==> src/rtl/su4_dot_acc_pkg.sv <==
// rtl/su4_dot_acc_pkg.sv - shared widths and helpers for the signed x unsigned dot-product stage
package su4_mac_pkg;

    localparam int OP_W   = 4;
    localparam int PROD_W = 8;

    function automatic int clog2(input int v);
        int r;
        r = 0;
        while ((1 << r) < v) r++;
        return r;
    endfunction

    // Callers size-cast the 32-bit result down to their accumulator width.
    function automatic logic [31:0] ext_prod(input logic [PROD_W-1:0] p);
        return {{(32-PROD_W){p[PROD_W-1]}}, p};
    endfunction

endpackage

==> src/rtl/su4_dot_acc_if.sv <==
// rtl/su4_dot_acc_if.sv - operand stream, multiplier link and result stream of the dot-product stage
interface su4_dot_acc_if #(
    parameter int ACC_W = 12
);
    import su4_mac_pkg::*;

    logic              clr;
    logic              in_valid;
    logic              in_ready;
    logic [OP_W-1:0]   in_s;
    logic [OP_W-1:0]   in_u;
    logic [OP_W-1:0]   mul_s;
    logic [OP_W-1:0]   mul_u;
    logic [PROD_W-1:0] mul_p;
    logic              out_valid;
    logic              out_ready;
    logic [ACC_W-1:0]  out_acc;

    modport master (
        output clr, in_valid, in_s, in_u, mul_p, out_ready,
        input  in_ready, mul_s, mul_u, out_valid, out_acc
    );

    modport slave (
        input  clr, in_valid, in_s, in_u, mul_p, out_ready,
        output in_ready, mul_s, mul_u, out_valid, out_acc
    );

endinterface

==> src/rtl/su4_dot_acc_acc_out.sv <==
// rtl/su4_dot_acc_acc_out.sv - accumulator, result register and back-pressure for the dot-product stage
module su4_acc_out
    import su4_mac_pkg::*;
#(
    parameter int ACC_W = 12
) (
    input  logic              clk,
    input  logic              rst_n,
    input  logic              clr_i,
    input  logic              op_v_i,
    input  logic              op_last_i,
    input  logic [PROD_W-1:0] mul_p_i,
    input  logic              out_ready_i,
    output logic              stall_o,
    output logic              out_valid_o,
    output logic [ACC_W-1:0]  out_acc_o
);

    logic [ACC_W-1:0] acc_q, acc_d;
    logic [ACC_W-1:0] out_acc_q, out_acc_d;
    logic             out_valid_q, out_valid_d;
    logic [ACC_W-1:0] sum;
    logic             stall, consume, load;

    // Only a group's final product can be blocked; partial sums keep flowing.
    assign stall   = op_v_i & op_last_i & out_valid_q & ~out_ready_i;
    assign consume = op_v_i & ~stall;
    assign load    = consume & op_last_i;
    assign sum     = acc_q + ACC_W'(ext_prod(mul_p_i));

    always_comb begin
        acc_d       = acc_q;
        out_acc_d   = out_acc_q;
        out_valid_d = out_valid_q;
        if (clr_i) begin
            acc_d       = '0;
            out_acc_d   = '0;
            out_valid_d = 1'b0;
        end else begin
            if (consume) acc_d = op_last_i ? '0 : sum;
            if (load) begin
                out_acc_d   = sum;
                out_valid_d = 1'b1;
            end else if (out_ready_i) begin
                out_valid_d = 1'b0;
            end
        end
    end

    always_ff @(posedge clk or negedge rst_n) begin
        if (!rst_n) begin
            acc_q       <= '0;
            out_acc_q   <= '0;
            out_valid_q <= 1'b0;
        end else begin
            acc_q       <= acc_d;
            out_acc_q   <= out_acc_d;
            out_valid_q <= out_valid_d;
        end
    end

    assign stall_o     = stall;
    assign out_valid_o = out_valid_q;
    assign out_acc_o   = out_acc_q;

endmodule

==> src/rtl/su4_dot_acc.sv <==
// rtl/su4_dot_acc.sv - streams operand pairs to an external 4x4 multiplier and sums LEN products per result
module su4_dot_acc
    import su4_mac_pkg::*;
#(
    parameter int LEN   = 8,
    parameter int ACC_W = 12
) (
    input  logic clk,
    input  logic rst_n,
    su4_dot_acc_if.slave bus
);

    localparam int               CNT_W    = (LEN > 1) ? clog2(LEN) : 1;
    localparam logic [CNT_W-1:0] CNT_LAST = CNT_W'(LEN - 1);

    logic [CNT_W-1:0] in_cnt_q, in_cnt_d;
    logic [OP_W-1:0]  mul_s_q, mul_s_d;
    logic [OP_W-1:0]  mul_u_q, mul_u_d;
    logic             op_v_q, op_v_d;
    logic             op_last_q, op_last_d;
    logic             stall, accept;
    logic             out_valid;
    logic [ACC_W-1:0] out_acc;

    assign accept = bus.in_valid & ~stall;

    always_comb begin
        in_cnt_d  = in_cnt_q;
        mul_s_d   = mul_s_q;
        mul_u_d   = mul_u_q;
        op_v_d    = op_v_q;
        op_last_d = op_last_q;
        if (bus.clr) begin
            in_cnt_d  = '0;
            op_v_d    = 1'b0;
            op_last_d = 1'b0;
        end else if (!stall) begin
            // Stage 2 drains op_v every unstalled cycle, so it only survives a refill.
            op_v_d = accept;
            if (accept) begin
                mul_s_d   = bus.in_s;
                mul_u_d   = bus.in_u;
                op_last_d = (in_cnt_q == CNT_LAST);
                in_cnt_d  = (in_cnt_q == CNT_LAST) ? '0 : in_cnt_q + 1'b1;
            end
        end
    end

    always_ff @(posedge clk or negedge rst_n) begin
        if (!rst_n) begin
            in_cnt_q  <= '0;
            mul_s_q   <= '0;
            mul_u_q   <= '0;
            op_v_q    <= 1'b0;
            op_last_q <= 1'b0;
        end else begin
            in_cnt_q  <= in_cnt_d;
            mul_s_q   <= mul_s_d;
            mul_u_q   <= mul_u_d;
            op_v_q    <= op_v_d;
            op_last_q <= op_last_d;
        end
    end

    su4_acc_out #(
        .ACC_W(ACC_W)
    ) u_acc_out (
        .clk        (clk),
        .rst_n      (rst_n),
        .clr_i      (bus.clr),
        .op_v_i     (op_v_q),
        .op_last_i  (op_last_q),
        .mul_p_i    (bus.mul_p),
        .out_ready_i(bus.out_ready),
        .stall_o    (stall),
        .out_valid_o(out_valid),
        .out_acc_o  (out_acc)
    );

    assign bus.in_ready  = ~stall;
    assign bus.mul_s     = mul_s_q;
    assign bus.mul_u     = mul_u_q;
    assign bus.out_valid = out_valid;
    assign bus.out_acc   = out_acc;

endmodule

==> src/flat_wrapper.sv <==
// flat-port wrapper written by rule: the top's interface ports become plain ports
module su4_dot_acc_flat import su4_mac_pkg::*;
#(
    parameter int LEN   = 8,
    parameter int ACC_W = 12
)
  (clk, rst_n, bus_clr, bus_in_valid, bus_in_s, bus_in_u, bus_mul_p, bus_out_ready, bus_in_ready, bus_mul_s, bus_mul_u, bus_out_valid, bus_out_acc);
  su4_dot_acc_if #(.ACC_W(ACC_W)) bus_i ();
  input  logic clk;
  input  logic rst_n;
  input wire logic [$bits(bus_i.clr)-1:0] bus_clr;
  input wire logic [$bits(bus_i.in_valid)-1:0] bus_in_valid;
  input wire logic [$bits(bus_i.in_s)-1:0] bus_in_s;
  input wire logic [$bits(bus_i.in_u)-1:0] bus_in_u;
  input wire logic [$bits(bus_i.mul_p)-1:0] bus_mul_p;
  input wire logic [$bits(bus_i.out_ready)-1:0] bus_out_ready;
  output wire logic [$bits(bus_i.in_ready)-1:0] bus_in_ready;
  output wire logic [$bits(bus_i.mul_s)-1:0] bus_mul_s;
  output wire logic [$bits(bus_i.mul_u)-1:0] bus_mul_u;
  output wire logic [$bits(bus_i.out_valid)-1:0] bus_out_valid;
  output wire logic [$bits(bus_i.out_acc)-1:0] bus_out_acc;
  assign bus_i.clr = bus_clr;
  assign bus_i.in_valid = bus_in_valid;
  assign bus_i.in_s = bus_in_s;
  assign bus_i.in_u = bus_in_u;
  assign bus_i.mul_p = bus_mul_p;
  assign bus_i.out_ready = bus_out_ready;
  assign bus_in_ready = bus_i.in_ready;
  assign bus_mul_s = bus_i.mul_s;
  assign bus_mul_u = bus_i.mul_u;
  assign bus_out_valid = bus_i.out_valid;
  assign bus_out_acc = bus_i.out_acc;
  su4_dot_acc #(.LEN(LEN), .ACC_W(ACC_W)) u_core (.clk(clk), .rst_n(rst_n), .bus(bus_i));
endmodule
==> config.mk <==
export PLATFORM = ihp-sg13g2
export DESIGN_NAME = su4_dot_acc_flat
export DESIGN_NICKNAME = d
export VERILOG_FILES = /design/src/rtl/su4_dot_acc_pkg.sv /design/src/rtl/su4_dot_acc_if.sv /design/src/rtl/su4_dot_acc_acc_out.sv /design/src/rtl/su4_dot_acc.sv /design/src/flat_wrapper.sv
export SDC_FILE = /design/constraint.sdc
export NUM_CORES = 1
export LEC_CHECK = 0
export ABC_CLOCK_PERIOD_IN_PS = 1700
export BUFFER_PORTS_ARGS = -buffer_cell sg13g2_buf_2
export CORE_ASPECT_RATIO = 1.1
export CORE_MARGIN = 20
export CORE_UTILIZATION = 40
export CTS_CLUSTER_SIZE = 8
export DETAILED_ROUTE_END_ITERATION = 12
export PLACE_DENSITY = 0.68
export SETUP_SLACK_MARGIN = 0.4
export SLEW_MARGIN = 20
export SYNTH_ARGS = -nofsm -noshare
export SYNTH_HDL_FRONTEND = slang
export SYNTH_HIERARCHICAL = 1
export SYNTH_SLANG_ARGS = --single-unit
==> constraint.sdc <==
create_clock -name clk -period 1.7 [get_ports clk]
set_input_delay 0.34 -clock clk [delete_from_list [all_inputs] [get_ports clk]]
set_output_delay 0.34 -clock clk [all_outputs]
set_load 0.01 [all_outputs]
==> results of run 1 <==
==> per-layer routing <==
| metal | up-vias | wire (microns) |
|---|---|---|
| Metal1 | 987 | - |
| Metal2 | 878 | 4180 |
| Metal3 | 42 | 3230 |
| Metal4 | 0 | 198 |
| Metal5 | - | 0 |
==> kinds of logic after synthesis <==
kind of cell	after synthesis
simple gates	99
compound gates	52
flops	38
mux	16
xor+xnor	15
buf+inv	15
==> cell type report <==
type                       instances  area [sq um]
clock inverter                     2          10.9
multi-input combinational        182          1970
fill                             540          4530
sequential                        38          1870
inverter                           8          43.5
clock buffer                       9           131
timing repair buffer              68           650
==> worst max-delay path: stages, from the launching register on <==
cell      delay (ps)
dfrbpq_2         200
a22oi_1          120
o21ai_1          110
a21o_2           170
a21oi_2           90
buf_8            100
mux2_2           190
a21o_1           110
a21o_1           110
==> stage by stage <==
stage	hold WS [ps]	power, mW	area (sq um)
6_report	281	2.33	4670
5_1_grt	268	2.43	4670
4_1_cts	268	2.27	4530
3_5_place_dp	276	1.86	4340
3_3_place_gp	276	1.85	4340
2_1_floorplan	283	1.73	3900
==> registers in the layout (all words and copies together), names as in the netlist <==
| name | cells |
|---|---|
| u_core/op_v_q | 1 |
| u_core/op_last_q | 1 |
| u_core/bus.mul_s | 4 |
| u_core/in_cnt_q | 3 |
| u_core/u_acc_out/acc_q | 12 |
| u_core/u_acc_out/out_acc_o | 12 |
| u_core/u_acc_out/out_valid_o | 1 |
| u_core/bus.mul_u | 4 |
==> cells in the final DEF, fill, tap and decap left out <==
cell / n
a21oi_1: 17
dfrbpq_2: 3
nor2_1: 25
xor2_1: 8
nor4_1: 2
nor3_2: 2
and3_1: 1
mux2_1: 12
nor2b_1: 4
buf_4: 10
a21o_2: 1
nand2_2: 2
mux2_2: 4
nand2b_1: 7
nor2_2: 1
buf_8: 2
buf_2: 43
nor2b_2: 3
nand3b_1: 6
o21ai_1: 16
a22oi_1: 4
nand2b_2: 1
a21o_1: 11
nand3_1: 6
buf_16: 1
or3_1: 5
buf_1: 21
xnor2_1: 7
nor3_1: 6
nand2_1: 19
dfrbpq_1: 35
a21oi_2: 2
and2_1: 1
a221oi_1: 1
or2_1: 4
nand4_1: 4
inv_1: 10
==> report_power, final <==
group          total [mW]  internal [mW]  switching [mW]
Combinational       0.513          0.280           0.233
Clock               0.398          0.197           0.200
Sequential           1.42           1.35          0.0736
==> worst paths after layout <==
check,from,endpoint,cells past startpoint,slack [ps]
max reg2reg,u_core/u_acc_out/acc_q[1],u_core/u_acc_out/acc_q[9],8,390
max,u_core/u_acc_out/acc_q[1],u_core/u_acc_out/acc_q[9],8,390
min,bus_clr,u_core/u_acc_out/out_valid_o,2,280
min in group asynchronous,rst_n,u_core/op_last_q,1,350
max in group asynchronous,rst_n,u_core/bus.mul_s[0],3,950
min reg2reg,u_core/u_acc_out/out_acc_o[9],u_core/u_acc_out/out_acc_o[9],2,280
==> repair_timing <==
action / in CTS / in global routing
setup buffers: 5 / 4
pin swaps: 4 / 14
gates cloned: 0 / 0
resized for setup: 3 / 12
endpoints found under the setup margin: 12 / 26
==> metrics.md, run 1 <==
| Metric | Value |
|---|---|
| Synthesized instance count | `around 240` |
| Pre-antenna DRT Iters | `4` |
| Final core utilization | `about half` |
| Hold_buf cts | `0` |
| Worst skew pair latency | `220 ps` |
| Setup TNS | `0 ps` |
| WL final | `7600 microns` |
| Most common flop cell mapped by yosys | `dfrbpq_1` |
| Total GRT Usage | `5.61%` |
| Hold crit path type | `input pin to flop` |
| Crit Path Max Fanout | `6` |
| Final setup viols | `0` |
| Top post-synthesis cells by area | `dfrbpq_1, mux2_1, nor2_1` |
| #FFs+latches synth | `38` |
| WL per Instance | `roughly 25 microns` |
| # diodes | `0` |
| Root Driver | `buf_4` |
| HPWL after detailed placement | `5750 microns` |
| Final global-route overflow total | `0` |
| DR vias/cell | `6.21` |
| GR Util Metal4 | `0%` |
| DR vias | `1907` |
| Die area | `just under 20000 sq um` |
| Fmax | `between 700 and 800 MHz` |
| Post-synth top cells | `dfrbpq_1, nor2_1, nand2_1` |
| Initial antenna violation count | `0` |
| Tcrit/Tclk final | `77.2%` |
| Post-synthesis sequential area ratio | `between 40% and 50%` |
| Warnings from Yosys | `5` |
| Final hold vios | `0` |
| CP required | `1810 ps` |
| Final std cells w/o fill | `307` |
| Unrepaired setup endpoints after global routing | `yes` |
| Setup ws final | `387 ps` |
| Crit path kind | `flop to flop` |
| Most area-hungry cell type in the Yosys netlist | `dfrbpq_1` |
| First-pass GRT wire length | `11900 microns` |
| Die Y-Extent | `144 microns` |
| Main combinational cell family by area after synthesis | `simple AND/OR/NAND/NOR gates` |
| Global Route Metal2 Usage | `14.3%` |
| Worst slack, placed | `roughly 110 ps` |
| CTS tree | `built` |
| Num CTS Buffers | `9` |
| Initial cell density of the core | `a little over two fifths` |
| Initial DRC count | `103` |
| Top-count cell post-synth | `dfrbpq_1` |
| Post-synth cell types | `30` |
| CTS clk-pin slew, worst paths | `40 ps` |
| Status | `completed` |
| Clk_skew | `5.38 ps` |
| Placement Rows | `26` |
| Core Area | `approximately 9200 sq um` |
| Period minus WS final | `1310 ps` |
| N_taps | `0` |
| I/O pin count | `43` |
| Largest net degree at the start of global routing | `9` |
| Max-cap violations | `0` |
| Layout Nets | `328` |
| Worst Tran Pin Value | `279 ps` |
| Top-area cell type share of the netlist area | `47.7%` |
| Share of cells above drive strength 1 | `24.4%` |
| Port bufs | `42` |
| GPL Wtd Cong | `around 0.5` |
| Slew margin rel. | `88.9%` |
| Net Count, Synth | `256` |
| TritonCTS Sinks | `38` |
| Global routing's busiest layer | `Metal2` |
| Area grow syn2layout | `19.7%` |
| Syn avg cell area | `16.6 sq um` |
| Slew Limit Fails | `0` |
| DP Cell Count | `287` |
| CP startpoint kind | `flop` |
| Post-route DRC | `0` |
| Worst VDD drop | `4520 uV` |
| Leak Pwr | `307 nW` |
| Metal3 usage | `8.87%` |
| Post-Syn Area | `~4000 sq um` |
| Nature of the critical path endpoint | `flop` |
| Vias in the first global route | `slightly below 2000` |
| Post-synthesis xor/xnor area fraction | `5.58%` |
| Multiplexer area fraction after synthesis | `7.63%` |
| PD cells | `499 nW/um^2` |
| Arrival @ worst endpoint | `about 1400 ps` |
| Pins over their fanout limit | `0` |
| Post-route ant nets | `0` |
| Clk buf depth | `2` |
| Htree depth | `3` |
| Post-synthesis simple-gate area fraction | `22.4%` |
| Compound-Gate Fraction of Synth Area | `between 10% and 20%` |
| Die Width | `134 microns` |
Note: power is estimated with default switching activity, not from simulation.
==> inputs of run 2 (changes only) <==
ABC_CLOCK_PERIOD_IN_PS = 1150   (was 1700)
PLACE_DENSITY = 0.7   (was 0.68)
clock period = 1.15 ns   (was 1.7 ns; I/O delays follow)
==> metrics.md, run 2 (synthesis gave the netlist of run 1 again) <==
| Metric | Value |
|---|---|
| Worst skew pair latency | `230 ps` |
| Initial antenna violation count | `0` |
| GPL Wtd Cong | `0.498` |
| Status | `complete, but fails checks` |
| Placement Rows | `26` |
| DR vias/cell | `approximately 5.6` |
| Slew margin rel. | `89.0%` |
| Period minus WS final | `1310 ps` |
| Initial DRC count | `112` |
| Switching Fraction | `a little under a quarter` |
| I/O pin count | `43` |
| Initial cell density of the core | `a little over two fifths` |
| Leak Pwr | `271 nW` |
| Gate power share | `24.0%` |
| Metal4 routed WL | `396 microns` |
| Max-cap violations | `0` |
| CTS tree | `built` |
| Slew Limit Fails | `0` |
| Tcrit/Tclk final | `114%` |
| Pre-antenna DRT Iters | `4` |
| Area of the multi-input gates | `2010 sq um` |
| Setup ws final | `-157 ps` |
| Routed wl Metal3 | `3380 microns` |
| Pins over their fanout limit | `0` |
| # diodes | `0` |
| Final global-route overflow total | `0` |
| Die Y-Extent | `144 microns` |
| TritonCTS Sinks | `38` |
| Layout Nets | `396` |
| Worst Tran Pin Value | `about 280 ps` |
| Power share of the sequential group | `57.7%` |
| Switching Power | `0.808 mW` |
| Crit path kind | `flop to flop` |
| Post-route DRC | `0` |
| Root Driver | `buf_4` |
| Nature of the critical path endpoint | `flop` |
| Unrepaired setup endpoints after global routing | `yes` |
| Area grow syn2layout | `38.4%` |
| Crit Path Max Fanout | `6` |
| CP required | `1260 ps` |
| Total GRT Usage | `6.13%` |
| Num CTS Buffers | `9` |
| DR vias | `~2100` |
| Fillers | `507` |
| Most common cell after layout, fill and taps aside | `buf_1` |
| Final setup viols | `22` |
| WL final | `slightly below 9000 microns` |
| Internal power | `2.77 mW` |
| Final hold vios | `0` |
| Htree depth | `3` |
| Arrival @ worst endpoint | `1420 ps` |
| Die area | `19300 sq um` |
| CTS clk-pin slew, worst paths | `40 ps` |
| Hold crit path type | `input pin to flop` |
| Clk_skew | `between 6 and 7 ps` |
| Port bufs | `42` |
| Share of cells above drive strength 1 | `about 28%` |
| Vias in the first global route | `2053` |
| Post-route ant nets | `0` |
| Worst VDD drop | `19800 uV` |
| Clk buf depth | `2` |
| Min Hold Slack | `199 ps` |
| Largest net degree at the start of global routing | `9` |
| Power share of the clock group | `a little under a fifth` |
| CP startpoint kind | `flop` |
| PD cells | `663 nW/um^2` |
| Wire length on Metal2 | `5010 microns` |
| Fmax | `around 760 MHz` |
| Worst slack, placed | `-243 ps` |
| N_taps | `0` |
| WL per Instance | `23.2 microns` |
| HPWL after detailed placement | `5930 microns` |
| Hold_buf cts | `0` |
| First-pass GRT wire length | `12900 microns` |
| Failing checks | `negative setup slack` |
| Die Width | `about 130 microns` |
| Most frequent cells in the layout | `buf_1, buf_2, dfrbpq_1, nor2_1` |
| Storage cell area | `1880 sq um` |
| Core Area | `between 9000 and 10000 sq um` |
-- run 2: cell type report --
| type | instances | share of cell area, % |
|---|---|---|
| clock inverters | 2 | 0.202 |
| clock buffers | 13 | 2.96 |
| inverters | 8 | 0.874 |
| repair buffers | 136 | 24.0 |
| multi-input cells | 182 | 37.2 |
| flip-flops and latches | 38 | 34.8 |
-- run 2: worst max-delay path, cell delays in order, from the launching register on --
cell      delay, ps
dfrbpq_2        190
a22oi_1         100
o21ai_1         100
a21o_2          170
a21oi_2         160
mux2_2          240
a21o_1          120
a21o_1          120
-- run 2: path summary, 6_finish.rpt --
check | depth (start not counted) | start | slack (ps) | endpoint
hold reg to reg | 2 | u_core/u_acc_out/out_acc_o[2] | 300 | u_core/u_acc_out/out_acc_o[2]
min in group asynchronous | 2 | rst_n | 350 | u_core/u_acc_out/out_valid_o
hold / removal | 2 | bus_in_u[0] | 200 | u_core/bus.mul_u[0]
setup / recovery | 7 | u_core/u_acc_out/acc_q[1] | -160 | u_core/u_acc_out/acc_q[9]
max in group asynchronous | 2 | rst_n | 580 | u_core/u_acc_out/out_acc_o[1]
setup reg to reg | 7 | u_core/u_acc_out/acc_q[1] | -160 | u_core/u_acc_out/acc_q[9]
-- run 2: what timing repair did --
item | in CTS | in global routing
setup endpoints to repair | 43 | 59
gates resized for setup | 21 | 19
setup buffers | 33 | 14
pin swaps | 25 | 16
endpoints found under the hold margin | 0 | 0
-- run 2: routing by layer --
layer   GRT usage (%)  part of all wire, %
Metal5              0                    0
Metal2           17.0                   57
Metal3           8.63                   38
Metal4              0                  4.5
-- run 2: power groups by stage --
stage                     Clock [mW]  Combinational (mW)  Sequential, mW
after floorplan                    0               0.485            2.09
after global placement             0               0.717            2.08
after detailed placement           0               0.728            2.09
after CTS                      0.666               0.784            2.06
after global routing           0.713               0.924            2.08
final                          0.656               0.857            2.06
-- run 2: metrics by stage --
| stage | instance area [sq um] | utilization, % | std cells | TNS, ps | power, mW |
|---|---|---|---|---|---|
| 6_report | 5400 | 58.7 | 379 | -1830 | 3.58 |
| 5_1_grt | 5400 | 58.7 | 379 | -3830 | 3.71 |
| 4_1_cts | 5160 | 56.1 | 365 | -1660 | 3.51 |
| 3_5_place_dp | 4620 | 50.2 | 317 | -3270 | 2.81 |
| 3_3_place_gp | 4620 | 50.2 | 317 | -3060 | 2.80 |
| 2_1_floorplan | 3980 | - | 235 | -1160 | 2.57 |
==> inputs of run 3 (changes only) <==
GPL_ROUTABILITY_DRIVEN = 0   (was default)
RECOVER_POWER = 50   (was default)
==> metrics.md, run 3 (synthesis gave the netlist of run 1 again) <==
| Metric | Value |
|---|---|
| CP required | `1260 ps` |
| Die Width | `134 microns` |
| Largest net degree at the start of global routing | `9` |
| Port bufs | `between 40 and 50` |
| Final setup viols | `22` |
| TritonCTS Sinks | `38` |
| Setup ws final | `-158 ps` |
| # diodes | `0` |
| Crit path kind | `flop to flop` |
| Clk_skew | `6.83 ps` |
| Setup TNS | `-1880 ps` |
| Worst Tran Pin Value | `274 ps` |
| Final core utilization | `58.7%` |
| Vias in the first global route | `~2100` |
| Num CTS Buffers | `9` |
| Failing checks | `negative setup slack` |
| DR vias/cell | `5.60` |
| N_taps | `0` |
| Unrepaired setup endpoints after global routing | `yes` |
| Final hold vios | `0` |
| WL per Instance | `roughly 23 microns` |
| Launch point of the worst reg-to-reg path | `u_core/u_acc_out/acc_q[1]` |
| Fillers | `between 500 and 600` |
| Worst VDD drop | `roughly 20000 uV` |
| First-pass GRT wire length | `12900 microns` |
| Fmax | `about 760 MHz` |
| Initial DRC count | `112` |
| Min-Delay Endpoint | `u_core/bus.mul_u[0]` |
| RR Endpoint | `u_core/u_acc_out/acc_q[9]` |
| Max-cap violations | `0` |
| Total Power | `3.58 mW` |
| Post-route DRC | `0` |
| Leak Pwr | `271 nW` |
| Setup slack, reg-to-reg | `-160 ps` |
| Total GRT Usage | `6.13%` |
| Layout Nets | `396` |
| Worst skew pair latency | `230 ps` |
| Die area | `19300 sq um` |
| Status | `complete, but fails checks` |
| Most common cell after layout, fill and taps aside | `buf_1` |
| Period minus WS final | `1310 ps` |
| Root Driver | `buf_4` |
| Crit Path Max Fanout | `6` |
| Nature of the critical path endpoint | `flop` |
| CP startpoint kind | `flop` |
| CTS clk-pin slew, worst paths | `roughly 40 ps` |
| Post-route ant nets | `0` |
| Design Area, Final | `approximately 5400 sq um` |
| Initial antenna violation count | `0` |
| Arrival @ worst endpoint | `~1400 ps` |
| Hold crit path type | `input pin to flop` |
| HPWL after detailed placement | `5930 microns` |
| Tcrit/Tclk final | `114%` |
| PD cells | `663 nW/um^2` |
| Core Area | `approximately 9200 sq um` |
| Die Y-Extent | `between 100 and 150 microns` |
| Area grow syn2layout | `38.4%` |
| I/O pin count | `43` |
| Share of cells above drive strength 1 | `27.7%` |
| HP Start | `bus_in_u[0]` |
| Hold depth | `2` |
| Htree depth | `3` |
| Clk buf depth | `2` |
| CTS tree | `built` |
| Slew margin rel. | `89.1%` |
| Pre-antenna DRT Iters | `4` |
| Final global-route overflow total | `0` |
| Cell area after placement | `4620 sq um` |
| Pins over their fanout limit | `0` |
| Most frequent cells in the layout | `buf_1, buf_2, dfrbpq_1, nor2_1` |
| DR vias | `between 2000 and 2500` |
| Slew Limit Fails | `0` |
| Initial cell density of the core | `42.4%` |
| WL final | `roughly 8800 microns` |
| Worst Reg-to-Reg Cells | `7` |
| Placement Rows | `26` |
-- run 3: layer usage --
layer | track usage [%] | routed length (microns)
Metal5 | 0 | 0
Metal4 | 0 | 321
Metal3 | 8.63 | 3370
Metal2 | 17.0 | 5080
-- run 3: repair_timing --
action,in CTS,in global routing
resized for setup,21,19
hold endpoints to repair,0,0
hold buffers,0,0
setup buffers,33,14
pin swaps,25,16
endpoints found under the setup margin,43,59
-- run 3: per-stage QoR --
step | setup slack, ps | hold slack (ps) | cells
floorplan | -178 | 283 | 235
global placement | -226 | 275 | 317
detailed placement | -243 | 286 | 317
CTS | -136 | 188 | 365
global route | -244 | 181 | 379
finish | -158 | 197 | 379
-- run 3: cell type report --
type / instances / area [sq um] / area share, %
clock inverter: 2 / 10.9 / 0.202
timing repair buffer: 136 / 1290 / 24.0
multi-input combinational: 182 / 2010 / 37.2
inverter: 8 / 47.2 / 0.874
clock buffer: 13 / 160 / 2.96
sequential: 38 / 1880 / 34.8
-- run 3: how the worst max path moves through the flow --
stage                              start                             to  slack, ps  cells past startpoint
2_1_floorplan               bus_mul_p[0]      u_core/u_acc_out/acc_q[9]       -180                      7
3_3_place_gp                bus_mul_p[1]      u_core/u_acc_out/acc_q[8]       -230                      9
3_5_place_dp                bus_mul_p[1]      u_core/u_acc_out/acc_q[8]       -240                      9
4_1_cts        u_core/u_acc_out/acc_q[1]      u_core/u_acc_out/acc_q[9]       -140                      7
5_1_grt        u_core/u_acc_out/acc_q[1]  u_core/u_acc_out/out_acc_o[2]       -240                     12
6_report       u_core/u_acc_out/acc_q[1]      u_core/u_acc_out/acc_q[9]       -160                      7
-- run 3: critical path, cell delays in order (launching register included) --
cell      delay, ps
dfrbpq_2        190
a22oi_1         100
o21ai_1         100
a21o_2          170
a21oi_2         160
mux2_2          240
a21o_1          120
a21o_1          120
-- run 3: power breakdown --
group          switching, mW  total (mW)  internal (mW)
clock                  0.326       0.657          0.331
sequential            0.0737        2.06           1.99
combinational          0.410       0.856          0.447
total                  0.809        3.58           2.77
